<file path="config.mk">
export PLATFORM = ihp-sg13g2
export DESIGN_NAME = hash_key_feeder
export DESIGN_NICKNAME = d
export VERILOG_FILES = /design/src/rtl/hash_pkg.sv /design/src/rtl/hash_blk_slot.sv /design/src/rtl/hash_key_feeder.sv
export SDC_FILE = /design/constraint.sdc
export NUM_CORES = 1
export LEC_CHECK = 0
export BUFFER_PORTS_ARGS = -buffer_cell sg13g2_buf_4
export CELL_PAD_IN_SITES_DETAIL_PLACEMENT = 2
export CELL_PAD_IN_SITES_GLOBAL_PLACEMENT = 2
export CORE_MARGIN = 20
export CORE_UTILIZATION = 41
export CTS_CLUSTER_DIAMETER = 200
export DETAILED_ROUTE_END_ITERATION = 8
export PLACE_DENSITY_LB_ADDON = 0.15
export SLEW_MARGIN = 20
export SYNTH_ARGS = -nofsm -noshare
export SYNTH_HDL_FRONTEND = slang
export SYNTH_SLANG_ARGS = --single-unit
export TNS_END_PERCENT = 30
</file>
<file path="constraint.sdc">
create_clock -name CLK -period 6.8 [get_ports CLK]
set_clock_uncertainty 0.15 [all_clocks]
set_input_delay 1.02 -clock CLK [delete_from_list [all_inputs] [get_ports CLK]]
set_output_delay 1.02 -clock CLK [all_outputs]
set_load 0.01 [all_outputs]
</file>
<file path="src/rtl/hash_pkg.sv">
// hash_pkg: block geometry, feeder FSM states and the 96-bit key block shared with the hash core.
package hash_pkg;
  localparam int BLOCK_BYTES = 12;
  typedef enum logic [1:0] {IDLE, FILL, PUSH} state_t;
  typedef struct packed {
    logic [31:0] k0;
    logic [31:0] k1;
    logic [31:0] k2;
    logic [3:0]  nbytes;
    logic        last;
  } blk_t;
endpackage

</file>
<file path="src/rtl/hash_blk_slot.sv">
// hash_blk_slot: one-entry output register with valid/ready; contents held until accepted.
module hash_blk_slot
  import hash_pkg::*;
(
  input  logic clk,
  input  logic rst,
  input  logic load,
  input  logic ready,
  input  blk_t din,
  output logic valid,
  output blk_t dout
);
  always_ff @(posedge clk or posedge rst)
    if (rst) begin
      valid <= 1'b0;
      dout  <= '0;
    end else if (load) begin
      valid <= 1'b1;
      dout  <= din;
    end else if (ready) valid <= 1'b0;
endmodule

</file>
<file path="src/rtl/hash_key_feeder.sv">
// hash_key_feeder: packs a byte-serial key into little-endian 12-byte k0/k1/k2 blocks for the hash core.
module hash_key_feeder
  import hash_pkg::*;
#(
  parameter int LEN_W = 8
) (
  input  logic             CLK,
  input  logic             RST,
  input  logic             start,
  input  logic [LEN_W-1:0] key_length,
  output logic             busy,
  input  logic             in_valid,
  output logic             in_ready,
  input  logic [7:0]       in_data,
  output logic             blk_valid,
  input  logic             blk_ready,
  output logic [31:0]      k0,
  output logic [31:0]      k1,
  output logic [31:0]      k2,
  output logic [3:0]       blk_nbytes,
  output logic             blk_last,
  output logic [LEN_W-1:0] blk_key_length
);
  state_t           state;
  logic [95:0]      fbuf;
  logic [3:0]       fcnt, fcnt_n;
  logic [LEN_W-1:0] remaining, rem_n, key_len;
  logic             accept, push;
  blk_t             blk_in, blk_out;
  assign in_ready = state == FILL && fcnt < 4'(BLOCK_BYTES) && remaining != '0;
  assign accept   = in_valid && in_ready;
  assign fcnt_n   = fcnt + 4'(accept);
  assign rem_n    = remaining - LEN_W'(accept);
  assign push     = state == PUSH && (!blk_valid || blk_ready);
  assign busy     = state != IDLE || blk_valid;
  assign blk_in   = '{k0: fbuf[31:0], k1: fbuf[63:32], k2: fbuf[95:64], nbytes: fcnt, last: remaining == '0};
  // FILL leaves on the post-accept counts so the block is pushed the cycle after its final byte.
  always_ff @(posedge CLK or posedge RST)
    if (RST) begin
      state     <= IDLE;
      fbuf      <= '0;
      fcnt      <= '0;
      remaining <= '0;
      key_len   <= '0;
    end else if (state == IDLE && start && !blk_valid) begin
      state     <= FILL;
      remaining <= key_length;
      key_len   <= key_length;
      fbuf      <= '0;
      fcnt      <= '0;
    end else if (state == FILL) begin
      if (accept) fbuf[{fcnt, 3'b000} +: 8] <= in_data;
      fcnt      <= fcnt_n;
      remaining <= rem_n;
      if (fcnt_n == 4'(BLOCK_BYTES) || rem_n == '0) state <= PUSH;
    end else if (push) begin
      fbuf  <= '0;
      fcnt  <= '0;
      state <= remaining == '0 ? IDLE : FILL;
    end
  hash_blk_slot u_slot (
    .clk  (CLK),
    .rst  (RST),
    .load (push),
    .ready(blk_ready),
    .din  (blk_in),
    .valid(blk_valid),
    .dout (blk_out)
  );
  assign k0             = blk_out.k0;
  assign k1             = blk_out.k1;
  assign k2             = blk_out.k2;
  assign blk_nbytes     = blk_out.nbytes;
  assign blk_last       = blk_out.last;
  assign blk_key_length = key_len;
endmodule

</file>
=== Word-level counts from Yosys, hierarchy flattened ===
Index checks and enable logic that the tools add are counted.

* Flip-flop bits (word level): 220
* Bits of input ports: 21
* Output and inout port bits: 112
* Logic and storage cells: 59

* Add/sub/neg operators: 3
* Order comparisons: 1
* Equality and inequality tests: 5
* Shifts and indexed selects: 2
* Mux-type cells: 17
* Reduce and logical (&&, ||, !) cells: 20

{| class="wikitable"
|+ Operators by type and width
! kind !! number
|-
| 96-bit two-way mux || 4
|-
| 96-bit bitwise mux || 1
|-
| 8-bit by 9-bit variable shift with 96-bit output (first input constant) || 1
|-
| 8-bit by 9-bit indexed part select with 96-bit output || 1
|-
| 8-bit zero test || 2
|-
| 8-bit two-way mux || 2
|-
| 4-bit two-way mux || 3
|-
| 7-bit negator with 9-bit output || 1
|-
| 2-bit two-way mux || 4
|-
| 8-bit nonzero test || 1
|-
| 8-bit by 1-bit subtractor with 8-bit output || 1
|-
| 1-bit logical AND || 6
|-
| 2-bit nonzero test || 3
|-
| 4-bit by 1-bit adder with 4-bit output || 1
|-
| 4-bit equality test (second input constant) || 1
|-
| 4-bit less-than comparator (second input constant) || 1
|-
| 2-bit AND reduction || 2
|-
| 1-bit logical OR || 3
|-
| 1-bit two-way mux || 3
|-
| 3-bit by 1-bit inequality test with 1-bit output (second input constant) || 1
|-
| 3-bit by 2-bit inequality test with 1-bit output (second input constant) || 1
|-
| 3-bit nonzero test || 1
|-
| 2-bit by 1-bit equality test with 1-bit output (second input constant) || 1
|-
| 2-bit equality test (second input constant) || 1
|-
| other kinds (2) || 2
|}

=== Depth between registers and ports, before layout ===
Gate-level depths: netlist of the first run.

* Depth in word-level cells: 10
* Depth in mapped cells: 10
* Depth with buffers taken out: 5

=== Modules after synthesis ===
Synthesis of the first run repeated with hierarchy kept, for this count alone.

* Cells, all modules: 748
* Area total of the unflattened synthesis: 17358.3 µm²

{| class="wikitable"
|+ By module, submodules not included
! module !! instances !! cells each !! area each (µm²) !! sequential area each (µm²)
|-
| hash_key_feeder || 1 || 530 || 10044.4 || 5780.7
|-
| hash_blk_slot || 1 || 218 || 7313.8 || 4996.9
|}

=== Worst setup path after synthesis of the first run ===
Ideal clock, no wire load.

* Path type: input port to flip-flop
* Start point: input port in_valid
* End point: register fbuf[24]
* Setup time: 0.119 ns
* Arrival: 1.923 ns
* Required time: 6.531 ns
* Path slack: 4.608 ns
* Stages: 9
* Buffers on the path: 4
* Cells stage by stage: nand3b_1 -> buf_4 -> a221oi_1 -> buf_4 -> nand3_1 -> buf_4 -> a21o_2 -> buf_8 -> a21o_1

* Word-level cells in the longest chain between the ends: 3

{| class="wikitable"
|+ Ends and longest elaborated chain
! element !! line !! text
|-
| start, declared || hash_key_feeder.sv:12 || <nowiki>input logic in_valid,</nowiki>
|-
| 1-bit logical AND || hash_key_feeder.sv:31 || <nowiki>assign accept = in_valid && in_ready;</nowiki>
|-
| 3-bit by 2-bit inequality test with 1-bit output (no source line) || -- ||
|-
| 2-bit AND reduction (no source line) || -- ||
|-
| end signal, assigned by index || hash_key_feeder.sv:52 || <nowiki>if (accept) fbuf[{fcnt, 3'b000} +: 8] <= in_data;</nowiki>
|-
| end, declared || hash_key_feeder.sv:25 || <nowiki>logic [95:0] fbuf;</nowiki>
|}

No other way between the ends.
A chain may end at the register's enable or synchronous reset.

=== Worst setup path in the final report of the first run ===
* Start point: input port in_valid
* End point: register fbuf[10]

Same word-level chain as after synthesis.

==> impl_metrics.csv, run 1 <==
group,metric,value,unit
place,numPortBuffers,132,
cts,path_clk_slew,0.03,ns
synth,synthMuxAreaShare,0.113,
floorplanning,die_w,245,um
worst_setup_path,worst-r2r-setup-slack,4.54,ns
cells_and_area,diodes,0,
floorplanning,die_y,245,um
routing,wirelength_metal2,19700,um
place,dpl.hpwl,28000,um
synth,synth-compound-area-share,0.0847,
power_and_ir_drop,pwr-share-clk,0.219,
synth,synth_nets,831,
job,maxCapViolations,0,
timing,hold_viol,0,
synth,synth_area,17200,um^2
routing,wirelength,36400,um
routing,routedWlPerCell,36.6,um
timing,max_freq,0.380,GHz
cells_and_area,fin_area,20400,um^2
power_and_ir_drop,pwr-share-seq,0.550,
cts,cts_tree,"built",
synth,yosysTopAreaCell,"dfrbpq_1",
cts,cts_buffers,33,
worst_setup_path,cp.required,6.83,ns
global_routing,grt_pass1_vias,7291,
power_and_ir_drop,internal_power,3540,uW
worst_setup_path,critical-path-max-stage-delay,0.46,ns
global_routing,grt_max_degree,9,
worst_setup_path,cp-end-kind,"flop",
floorplanning,num_rows,53,
global_routing,grt_use_total,0.0798,
routing,ant_nets,0,
routing,vias_per_cell,6.40,
power_and_ir_drop,p_leak,1.43,uW
worst_setup_path,ff2ff_path_depth,9,
timing,drv_fanout,0,
floorplanning,start_util,0.420,
cells_and_area,layout-drive-gt1-share,0.195,
floorplanning,die_area,60000,um^2
global_routing,grt_pass1_wl,56200,um
timing,setup_tns,0,ns
routing,dr_total_vias,6371,
timing,fin_crit,2.63,ns
routing,firstDrtPassIters,4,
synth,synth_seq_cells,220,
timing,slew_viol_final,0,
worst_hold_path,min_path_type,"flop to flop",
synth,netlist_top_cells_area,"dfrbpq_1 (63%), mux2_1 (11%), o21ai_1 (4.2%), nor2_1 (3.1%), nand2_1 (2.7%)",
global_routing,antenna_found_initial,0,
run_status,status,"complete, no violations",
synth,ys_warn_count,1,
floorplanning,ios,133,
cts,cts_sinks,220,
worst_setup_path,crit_chain,"buf_4 > nand3b_1 > a221oi_1 > buf_1 > a21oi_2 > buf_1 > buf_1 > nor3_1 > a21o_1",
cells_and_area,nets,1017,
floorplanning,tap_cells,0,
floorplanning,core,41000,um^2
routing,drtIter0Drc,225,
worst_hold_path,min_path_cells,2,
cts,insertion_delay,0.31,ns
worst_hold_path,hold_path_end,"blk_key_length[1]",
timing,rsz0062_at_grt,"no",
timing,setup_viol,0,
cts,h-tree-depth,2,
place,placed_cell_area,19000,um^2
synth,ys.flop_type,"dfrbpq_1",
synth,syn_area_per_cell,21.3,um^2
worst_setup_path,cp-start-kind,"primary input",
worst_setup_path,worst_path_max_delay_cell,"a221oi_1",
cts,clk_path_buf_depth,3,
worst_setup_path,cpMostUsedCell,"buf_1",
power_and_ir_drop,power_frac_comb,0.232,
synth,synth-xor-area-share,0.000843,
place,place.gp.congestion,0.535,
power_and_ir_drop,power_density,227,nW/um^2
cts,cts_resized,0,
global_routing,overflow,0,
power_and_ir_drop,swShare,0.235,
worst_hold_path,hold_start,"blk_key_length[1]",
timing,maxSlewHeadroom,0.772,
timing,setup_slack,4.17,ns
worst_setup_path,cp_data_arrival_time,2.66,ns
synth,ys_seq_area_frac,0.626,
worst_setup_path,cp_max_fo,8,
synth,synth_top_cell_area_share,0.626,
place,pre_cts_slack,3.87,ns
cts,cts_setup_buffers,0,
synth,yosys.area_share.simple,0.122,
power_and_ir_drop,vdd_ir_drop_max,5380,uV
worst_setup_path,reg2reg_to,"fbuf[10]",
synth,synth_comb_area_leader,"simple AND/OR/NAND/NOR gates",
cts,clock-root-buffer,"buf_8",
timing,min_period_over_period,0.387,
synth,ys_types,37,
routing,remaining_drc_errors,0,
routing,metal4WireLength,134,um
cells_and_area,area_growth,18.4,%
timing,worst_pin_slew,0.572,ns
worst_setup_path,r2r-start,"state[0]",
power_and_ir_drop,netSwitchingPower,1090,uW
cts,ctsHoldBuffers,0,
routing,route.metal3.wl,16600,um
worst_setup_path,path_class,"primary input to flop",
synth,netlist_instances,810,
[through the flow]
stage	total power, uW	std cells	util	hold slack (ns)
floorplan	3230	810	-	0.131
global placement	3600	961	0.464	0.127
detailed placement	3650	961	0.464	0.128
CTS	4670	995	0.498	0.136
global route	4840	995	0.498	0.153
finish	4630	995	0.498	0.132
[power groups by stage]
| stage | registers (uW) | logic [uW] | clock network [uW] |
|---|---|---|---|
| floorplan | 2540 | 691 | 0 |
| global placement | 2550 | 1050 | 0 |
| detailed placement | 2560 | 1080 | 0 |
| CTS | 2550 | 1090 | 1020 |
| global route | 2580 | 1190 | 1070 |
| finish | 2540 | 1070 | 1010 |
[how the worst max path moves through the flow]
stage,startpoint,end,slack (ns),depth (start not counted)
global route,in_valid,fbuf[10],4.02,9
floorplan,RST,blk_key_length[0],1.70,1
CTS,blk_ready,u_slot.dout[13],4.19,8
global placement,blk_ready,u_slot.dout[13],4.01,8
finish,in_valid,fbuf[10],4.17,9
detailed placement,blk_ready,u_slot.dout[13],3.87,8
[cell families (layout without fill, tap and decap cells)]
family / Yosys count / in the layout
buf+inv: 100 / 285
xor+xnor: 1 / 1
mux: 107 / 107
compound gates: 140 / 140
flops: 220 / 220
simple gates: 242 / 242
[placed cells by master (no fill, tap or decap), types with 2 or more instances in the layout]
cell type  count
nand2_1       65
nand4_1        9
a21o_2         3
nor4_1         2
nor2_1        74
dfrbpq_1     220
and3_1         5
a221oi_1       3
nor2_2         2
a21oi_1       12
and2_1        10
mux2_1       106
nand2_2        9
or2_1          4
nand3_1       12
nor2b_2        3
a21o_1        36
buf_16        28
nor4_2         3
a22oi_1        2
nor3_1        13
buf_8          5
buf_4        132
o21ai_1       80
inv_1         43
a21oi_2        4
buf_1         76
nand3b_1       4
nand2b_1      21
[cell type report]
| class | count | area (um^2) |
|---|---|---|
| clock inverter | 1 | 10.9 |
| fill | 2354 | 20600 |
| multi-input combinational | 490 | 5510 |
| sequential | 220 | 10800 |
| inverter | 43 | 234 |
| timing repair buffer | 208 | 2470 |
| clock buffer | 33 | 1390 |
[state kept, by name, indices dropped and copies added, names as in the netlist]
name / count
blk_key_length: 8
fcnt: 4
state: 2
fbuf: 96
remaining: 8
u_slot.valid: 1
u_slot.dout: 101
[synthesized netlist by cell type, drive strengths merged, types with 3 or more instances]
library cell  number
nand3b             4
inv               43
and2              10
and3               5
a21oi             16
nand3             12
nand2b            21
o21ai             80
nor2b              4
or2                4
nor2              76
a21o              39
mux2             107
buf               57
nand4              9
nor4               5
dfrbpq           220
nand2             74
a221oi             3
nor3              14
[per-layer routing]
metal / up-vias / share of wire / global-route usage
Metal3: 36 / 0.45 / 0.129
Metal5: - / 0 / 0
Metal4: 0 / 0.0037 / 0
Metal1: 3282 / - / -
Metal2: 3053 / 0.54 / 0.197
[worst max-delay path, delay by kind of cell]
kind | cells | cell delay, ns
simple gates | 2 | 0.35
buf+inv | 4 | 0.62
compound gates | 3 | 0.67
No activity file was read; power rests on OpenSTA's default activity.
==> run 2: changes to the inputs <==
clock period = 2.6 ns   (was 6.8 ns; I/O delays follow)
==> run 2 against run 1 <==
Effect of this change: worst hold slack worse by 0.010 ns; sequential power rose to 2.6 times the previous value; first-iteration DRC count decreased by 13%; critical path depth down 4; highest routed layer unchanged.
==> impl_metrics.csv, run 2 (same netlist as run 1, synthesis figures left out) <==
group,metric,value,unit
floorplanning,die_y,245,um
worst_hold_path,hold_start,"key_length[7]",
routing,dr_total_vias,6454,
timing,setup_viol,0,
cells_and_area,fin_util,0.500,
cts,cts_resized,0,
timing,fin_crit,1.99,ns
routing,vias_per_cell,6.46,
cells_and_area,layout-drive-gt1-share,0.204,
global_routing,overflow,0,
cts,h-tree-depth,2,
worst_setup_path,cp_max_fo,8,
cells_and_area,layout_commonest_cell,"dfrbpq_1",
worst_setup_path,crit_start,"remaining[2]",
cts,cts_buffers,33,
power_and_ir_drop,p_leak,1.42,uW
timing,maxSlewHeadroom,0.797,
floorplanning,die_area,60000,um^2
timing,worst_pin_slew,0.509,ns
global_routing,grt_pass1_wl,56500,um
worst_setup_path,cp-end-kind,"flop",
routing,wirelength,36900,um
timing,slew_viol_final,0,
cells_and_area,diodes,0,
worst_hold_path,min_path_type,"primary input to flop",
global_routing,grt_use_total,0.0804,
place,numPortBuffers,132,
routing,drtIter0Drc,195,
floorplanning,tap_cells,0,
power_and_ir_drop,vdd_ir_drop_max,7000,uV
cts,ctsHoldBuffers,0,
timing,min_period_over_period,0.764,
place,dpl.hpwl,28500,um
worst_setup_path,r2r-start,"remaining[2]",
job,maxCapViolations,0,
routing,firstDrtPassIters,4,
cts,cts_tree,"built",
cells_and_area,nets,1021,
cts,insertion_delay,0.31,ns
power_and_ir_drop,power_density,593,nW/um^2
cells_and_area,top_register,"u_slot.dout",
floorplanning,ios,133,
global_routing,grt_max_degree,9,
timing,setup_tns,0,ns
cells_and_area,mostFrequentLayoutCells,"dfrbpq_1 (220), buf_4 (135), mux2_1 (106)",
place,place.gp.congestion,0.531,
floorplanning,die_w,245,um
cts,cts_sinks,220,
timing,hold_viol,0,
worst_setup_path,cp-start-kind,"flop",
run_status,status,"complete, no violations",
worst_setup_path,path_class,"flop to flop",
floorplanning,core,41000,um^2
cells_and_area,area_growth,18.9,%
routing,routedWlPerCell,36.9,um
cells_and_area,reg_top3,"u_slot.dout: 101 flops, fbuf: 96 flops",
timing,drv_fanout,0,
worst_setup_path,cp.required,2.63,ns
global_routing,grt_pass1_vias,7335,
cells_and_area,largest_register_ffs,101,
global_routing,antenna_found_initial,0,
timing,max_freq,0.503,GHz
cells_and_area,fillers,2370,
cts,cts_setup_buffers,0,
cts,path_clk_slew,0.03,ns
floorplanning,start_util,0.420,
routing,remaining_drc_errors,0,
cts,clk_path_buf_depth,3,
routing,ant_nets,0,
timing,rsz0062_at_grt,"no",
cts,clock-root-buffer,"buf_8",
worst_setup_path,cp_data_arrival_time,2.02,ns
floorplanning,num_rows,53,
## run 2: layout make-up
class	instances	area, um^2	area share
multi-input cells	490	5510	0.269
clock inverters	1	10.9	0.000532
flip-flops and latches	220	10800	0.526
inverters	43	240	0.0117
clock buffers	33	1390	0.0678
repair buffers	212	2540	0.124
## run 2: worst max-delay path, cell delays in order (launching register included)
cell      delay (ns)
dfrbpq_1        0.25
nor4_2          0.30
a221oi_1        0.31
buf_2           0.18
a21oi_1         0.41
mux2_1          0.26
## run 2: worst paths after layout
path / slack, ns / endpoint / cells after the start
max: 0.61 / fbuf[72] / 5
min: 0.12 / remaining[7] / 3
max reg2reg: 0.61 / fbuf[72] / 5
min reg2reg: 0.14 / blk_key_length[1] / 2
max in group asynchronous: 1.32 / fbuf[57] / 5
min in group asynchronous: 0.35 / u_slot.dout[81] / 3
## run 2: through the flow
step	area (um^2)	setup WS, ns	std cells	hold WS [ns]	power (uW)
2_1_floorplan	17200	0.885	810	0.131	8400
3_3_place_gp	19100	0.599	965	0.127	9450
3_5_place_dp	19100	0.501	965	0.130	9580
4_1_cts	20500	0.600	999	0.0992	12300
5_1_grt	20500	0.503	999	0.106	12700
6_report	20500	0.613	999	0.122	12100
## run 2: report_power, final
group,internal [uW],total (uW),switching [uW]
registers,6190,6670,481
clock network,1700,2650,948
logic,1380,2830,1440
total,9270,12100,2870
## run 2: per-layer routing
| metal | routed length, um | track usage |
|---|---|---|
| Metal3 | 16700 | 0.132 |
| Metal4 | 192 | 0 |
| Metal5 | 0 | 0 |
| Metal2 | 20000 | 0.196 |
==> run 3: changes to the inputs <==
ABC_AREA = 1   (was unset)
CORE_UTILIZATION = 35   (was 41)
clock period = 1.8 ns   (was 2.6 ns; I/O delays follow)
==> run 3 against run 2 <==
Effect of this change: design area up 5.5%; sequential share of layout area shrank 2.7 points; critical endpoint is now fbuf[59]; worst hold slack worse by 0.057 ns; sequential power is 14% higher.
==> impl_metrics.csv, run 3 <==
group,metric,value,unit
place,dp_cells,1199,
cts,insertion_delay,0.31,ns
synth,synth_area,17000,um^2
worst_setup_path,crit_chain,"inv_2 > nor2_2 > inv_8 > a21oi_2 > inv_2 > nor3_2 > o21ai_1 > buf_8 > buf_1 > nor3_2 > buf_1 > nand3_1 > o21ai_1",
timing,drv_fanout,0,
timing,maxSlewHeadroom,0.881,
synth,ys.flop_type,"dfrbpq_1",
cells_and_area,top_register,"u_slot.dout",
routing,dr_total_vias,7491,
synth,synth_seq_cells,220,
worst_hold_path,min_path_type,"primary input to flop",
cts,h-tree-depth,2,
place,numPortBuffers,132,
power_and_ir_drop,vdd_ir_drop_max,14400,uV
global_routing,overflow,0,
cells_and_area,nets,1293,
routing,routedWlPerCell,31.0,um
timing,setup_slack,0.0779,ns
global_routing,grt_pass1_wl,60200,um
place,dpl.hpwl,30000,um
synth,ys_warn_count,1,
worst_setup_path,cp_data_arrival_time,1.74,ns
synth,ys_seq_area_frac,0.633,
cts,cts_sinks,220,
cts,cts_buffers,33,
timing,setup_viol,0,
worst_setup_path,cp.required,1.82,ns
worst_hold_path,hold_path_end,"u_slot.valid",
routing,firstDrtPassIters,4,
worst_setup_path,cp-start-kind,"flop",
cells_and_area,mostFrequentLayoutCells,"o21ai_1 (220), dfrbpq_1 (218), nand2_1 (140)",
global_routing,grt_max_degree,9,
cells_and_area,finalNonFillerCells,1271,
floorplanning,core,47500,um^2
worst_setup_path,reg2reg_to,"fbuf[59]",
worst_setup_path,cp-end-kind,"flop",
synth,netlist_top_cells_area,"dfrbpq_1 (63%), o21ai_1 (12%), nand2_1 (6.0%), inv_1 (4.3%), nand3_1 (3.8%)",
synth,synthMuxAreaShare,0,
routing,vias_per_cell,5.89,
worst_setup_path,worst-r2r-setup-slack,0.08,ns
worst_hold_path,min_path_cells,3,
routing,drtIter0Drc,247,
worst_setup_path,r2r-start,"state[0]",
cts,cts_tree,"built",
floorplanning,ios,133,
worst_setup_path,worst_path_max_delay_cell,"dfrbpq_2",
global_routing,antenna_found_initial,0,
synth,syn_area_per_cell,17.6,um^2
synth,synth-xor-area-share,0.00512,
worst_setup_path,critical-path-max-stage-delay,0.19,ns
floorplanning,num_rows,57,
routing,ant_nets,0,
synth,netlist_instances,967,
timing,max_freq,0.581,GHz
floorplanning,die_area,67900,um^2
floorplanning,tap_cells,0,
synth,yosys-top-cells-count,"dfrbpq_1 (220), o21ai_1 (220), nand2_1 (140), inv_1 (135), nand3_1 (71)",
synth,synth_comb_area_leader,"simple AND/OR/NAND/NOR gates",
floorplanning,start_util,0.359,
job,maxCapViolations,0,
timing,min_period_over_period,0.957,
timing,slew_viol_final,0,
synth,synth_top_cell_area_share,0.633,
synth,yosysTopAreaCell,"dfrbpq_1",
cells_and_area,reg_top3,"u_slot.dout: 101 flops, fbuf: 96 flops",
cells_and_area,area_growth,26.9,%
synth,synth-compound-area-share,0.129,
cells_and_area,layout_commonest_cell,"o21ai_1",
place,pre_cts_slack,0.0472,ns
worst_setup_path,ff2ff_path_depth,13,
cts,clock-root-buffer,"buf_8",
global_routing,grt_use_total,0.0752,
power_and_ir_drop,p_leak,1.73,uW
worst_setup_path,crit_start,"state[0]",
worst_setup_path,cp_max_fo,8,
cells_and_area,diodes,0,
floorplanning,die_w,261,um
cts,clk_path_buf_depth,3,
synth,synth_nets,988,
synth,ys_types,28,
cts,path_clk_slew,0.03,ns
synth,yosys.area_share.simple,0.154,
timing,worst_pin_slew,0.299,ns
place,place.gp.congestion,0.511,
power_and_ir_drop,power,15400,uW
cells_and_area,largest_register_ffs,101,
timing,fin_crit,1.72,ns
run_status,status,"complete, no violations",
power_and_ir_drop,power_density,714,nW/um^2
floorplanning,die_y,261,um
cells_and_area,layout-drive-gt1-share,0.194,
routing,wirelength,39500,um
worst_setup_path,path_class,"flop to flop",
cells_and_area,fillers,3017,
timing,hold_viol,0,
routing,remaining_drc_errors,0,
global_routing,grt_pass1_vias,8388,
worst_hold_path,hold_start,"blk_ready",
[run 3: cell count changes in the layout (fill, tap and decap cells not counted), sizes merged, moves of 18 or more]
cell	previous run	this run
a21o	39	1
buf	245	343
inv	44	140
mux2	107	0
nand2	74	144
nand2b	21	3
nand3	12	71
nand4	9	32
nor2	76	43
o21ai	80	220
[run 3: worst max-delay path by stage]
| stage | end | slack, ns | depth (start not counted) |
|---|---|---|---|
| after floorplan | blk_key_length[0] | 0.21 | 1 |
| final | fbuf[59] | 0.08 | 13 |
| after detailed placement | fbuf[10] | 0.05 | 13 |
| after global routing | state[1] | -0.04 | 14 |
| after global placement | fbuf[44] | 0.15 | 12 |
| after CTS | fbuf[51] | 0.007 | 12 |
[run 3: report_power, final]
part / internal, uW / switching (uW) / total, uW
sequential: 7390 / 197 / 7590
combinational: 1490 / 2490 / 3970
clock: 2460 / 1410 / 3870
total: 11300 / 4090 / 15400
[run 3: repair_timing]
action | CTS | global route
hold endpoints to repair | 20 | 4
resized for setup | 0 | 21
setup endpoints to repair | 0 | 60
hold buffers | 14 | 2
setup buffers | 0 | 22
[run 3: metrics by stage]
step                hold slack (ns)   util  setup TNS, ns  area [um^2]
global placement              0.132  0.414              0        19700
detailed placement            0.137  0.414              0        19700
CTS                         0.00150  0.449              0        21300
floorplan                     0.132      -              0        17000
finish                       0.0644  0.455              0        21600
global route                 0.0476  0.455         -0.103        21600
[run 3: per-layer routing]
metal / part of all wire / vias to the layer above / GRT usage / wire length [um]
Metal5: 0 / - / 0 / 0
Metal4: 0.0052 / 0 / 0 / 204
Metal3: 0.45 / 29 / 0.122 / 17600
Metal2: 0.55 / 3497 / 0.185 / 21600
Metal1: - / 3965 / - / -
[run 3: cell type report]
| cell class | count | area [um^2] | area share |
|---|---|---|---|
| clock buffers | 33 | 1390 | 0.0643 |
| multi-input cells | 552 | 4900 | 0.227 |
| inverters | 139 | 786 | 0.0364 |
| flip-flops and latches | 220 | 10800 | 0.499 |
| clock inverters | 1 | 10.9 | 0.000504 |
| repair buffers | 326 | 3730 | 0.173 |
[run 3: cells by family after synthesis]
kind of cell	after synthesis
and+or+nand+nor	308
AOI/OAI and AO/OA	238
DFF	220
buffers and inverters	195
xor gates and xnor gates	6
[run 3: worst max-delay path: cells and delay by family, from the launching register on]
family / cells / cell delay [ns]
buffers and inverters: 6 / 0.50
and+or+nand+nor: 4 / 0.46
AOI/OAI and AO/OA: 3 / 0.28
DFF: 1 / 0.19
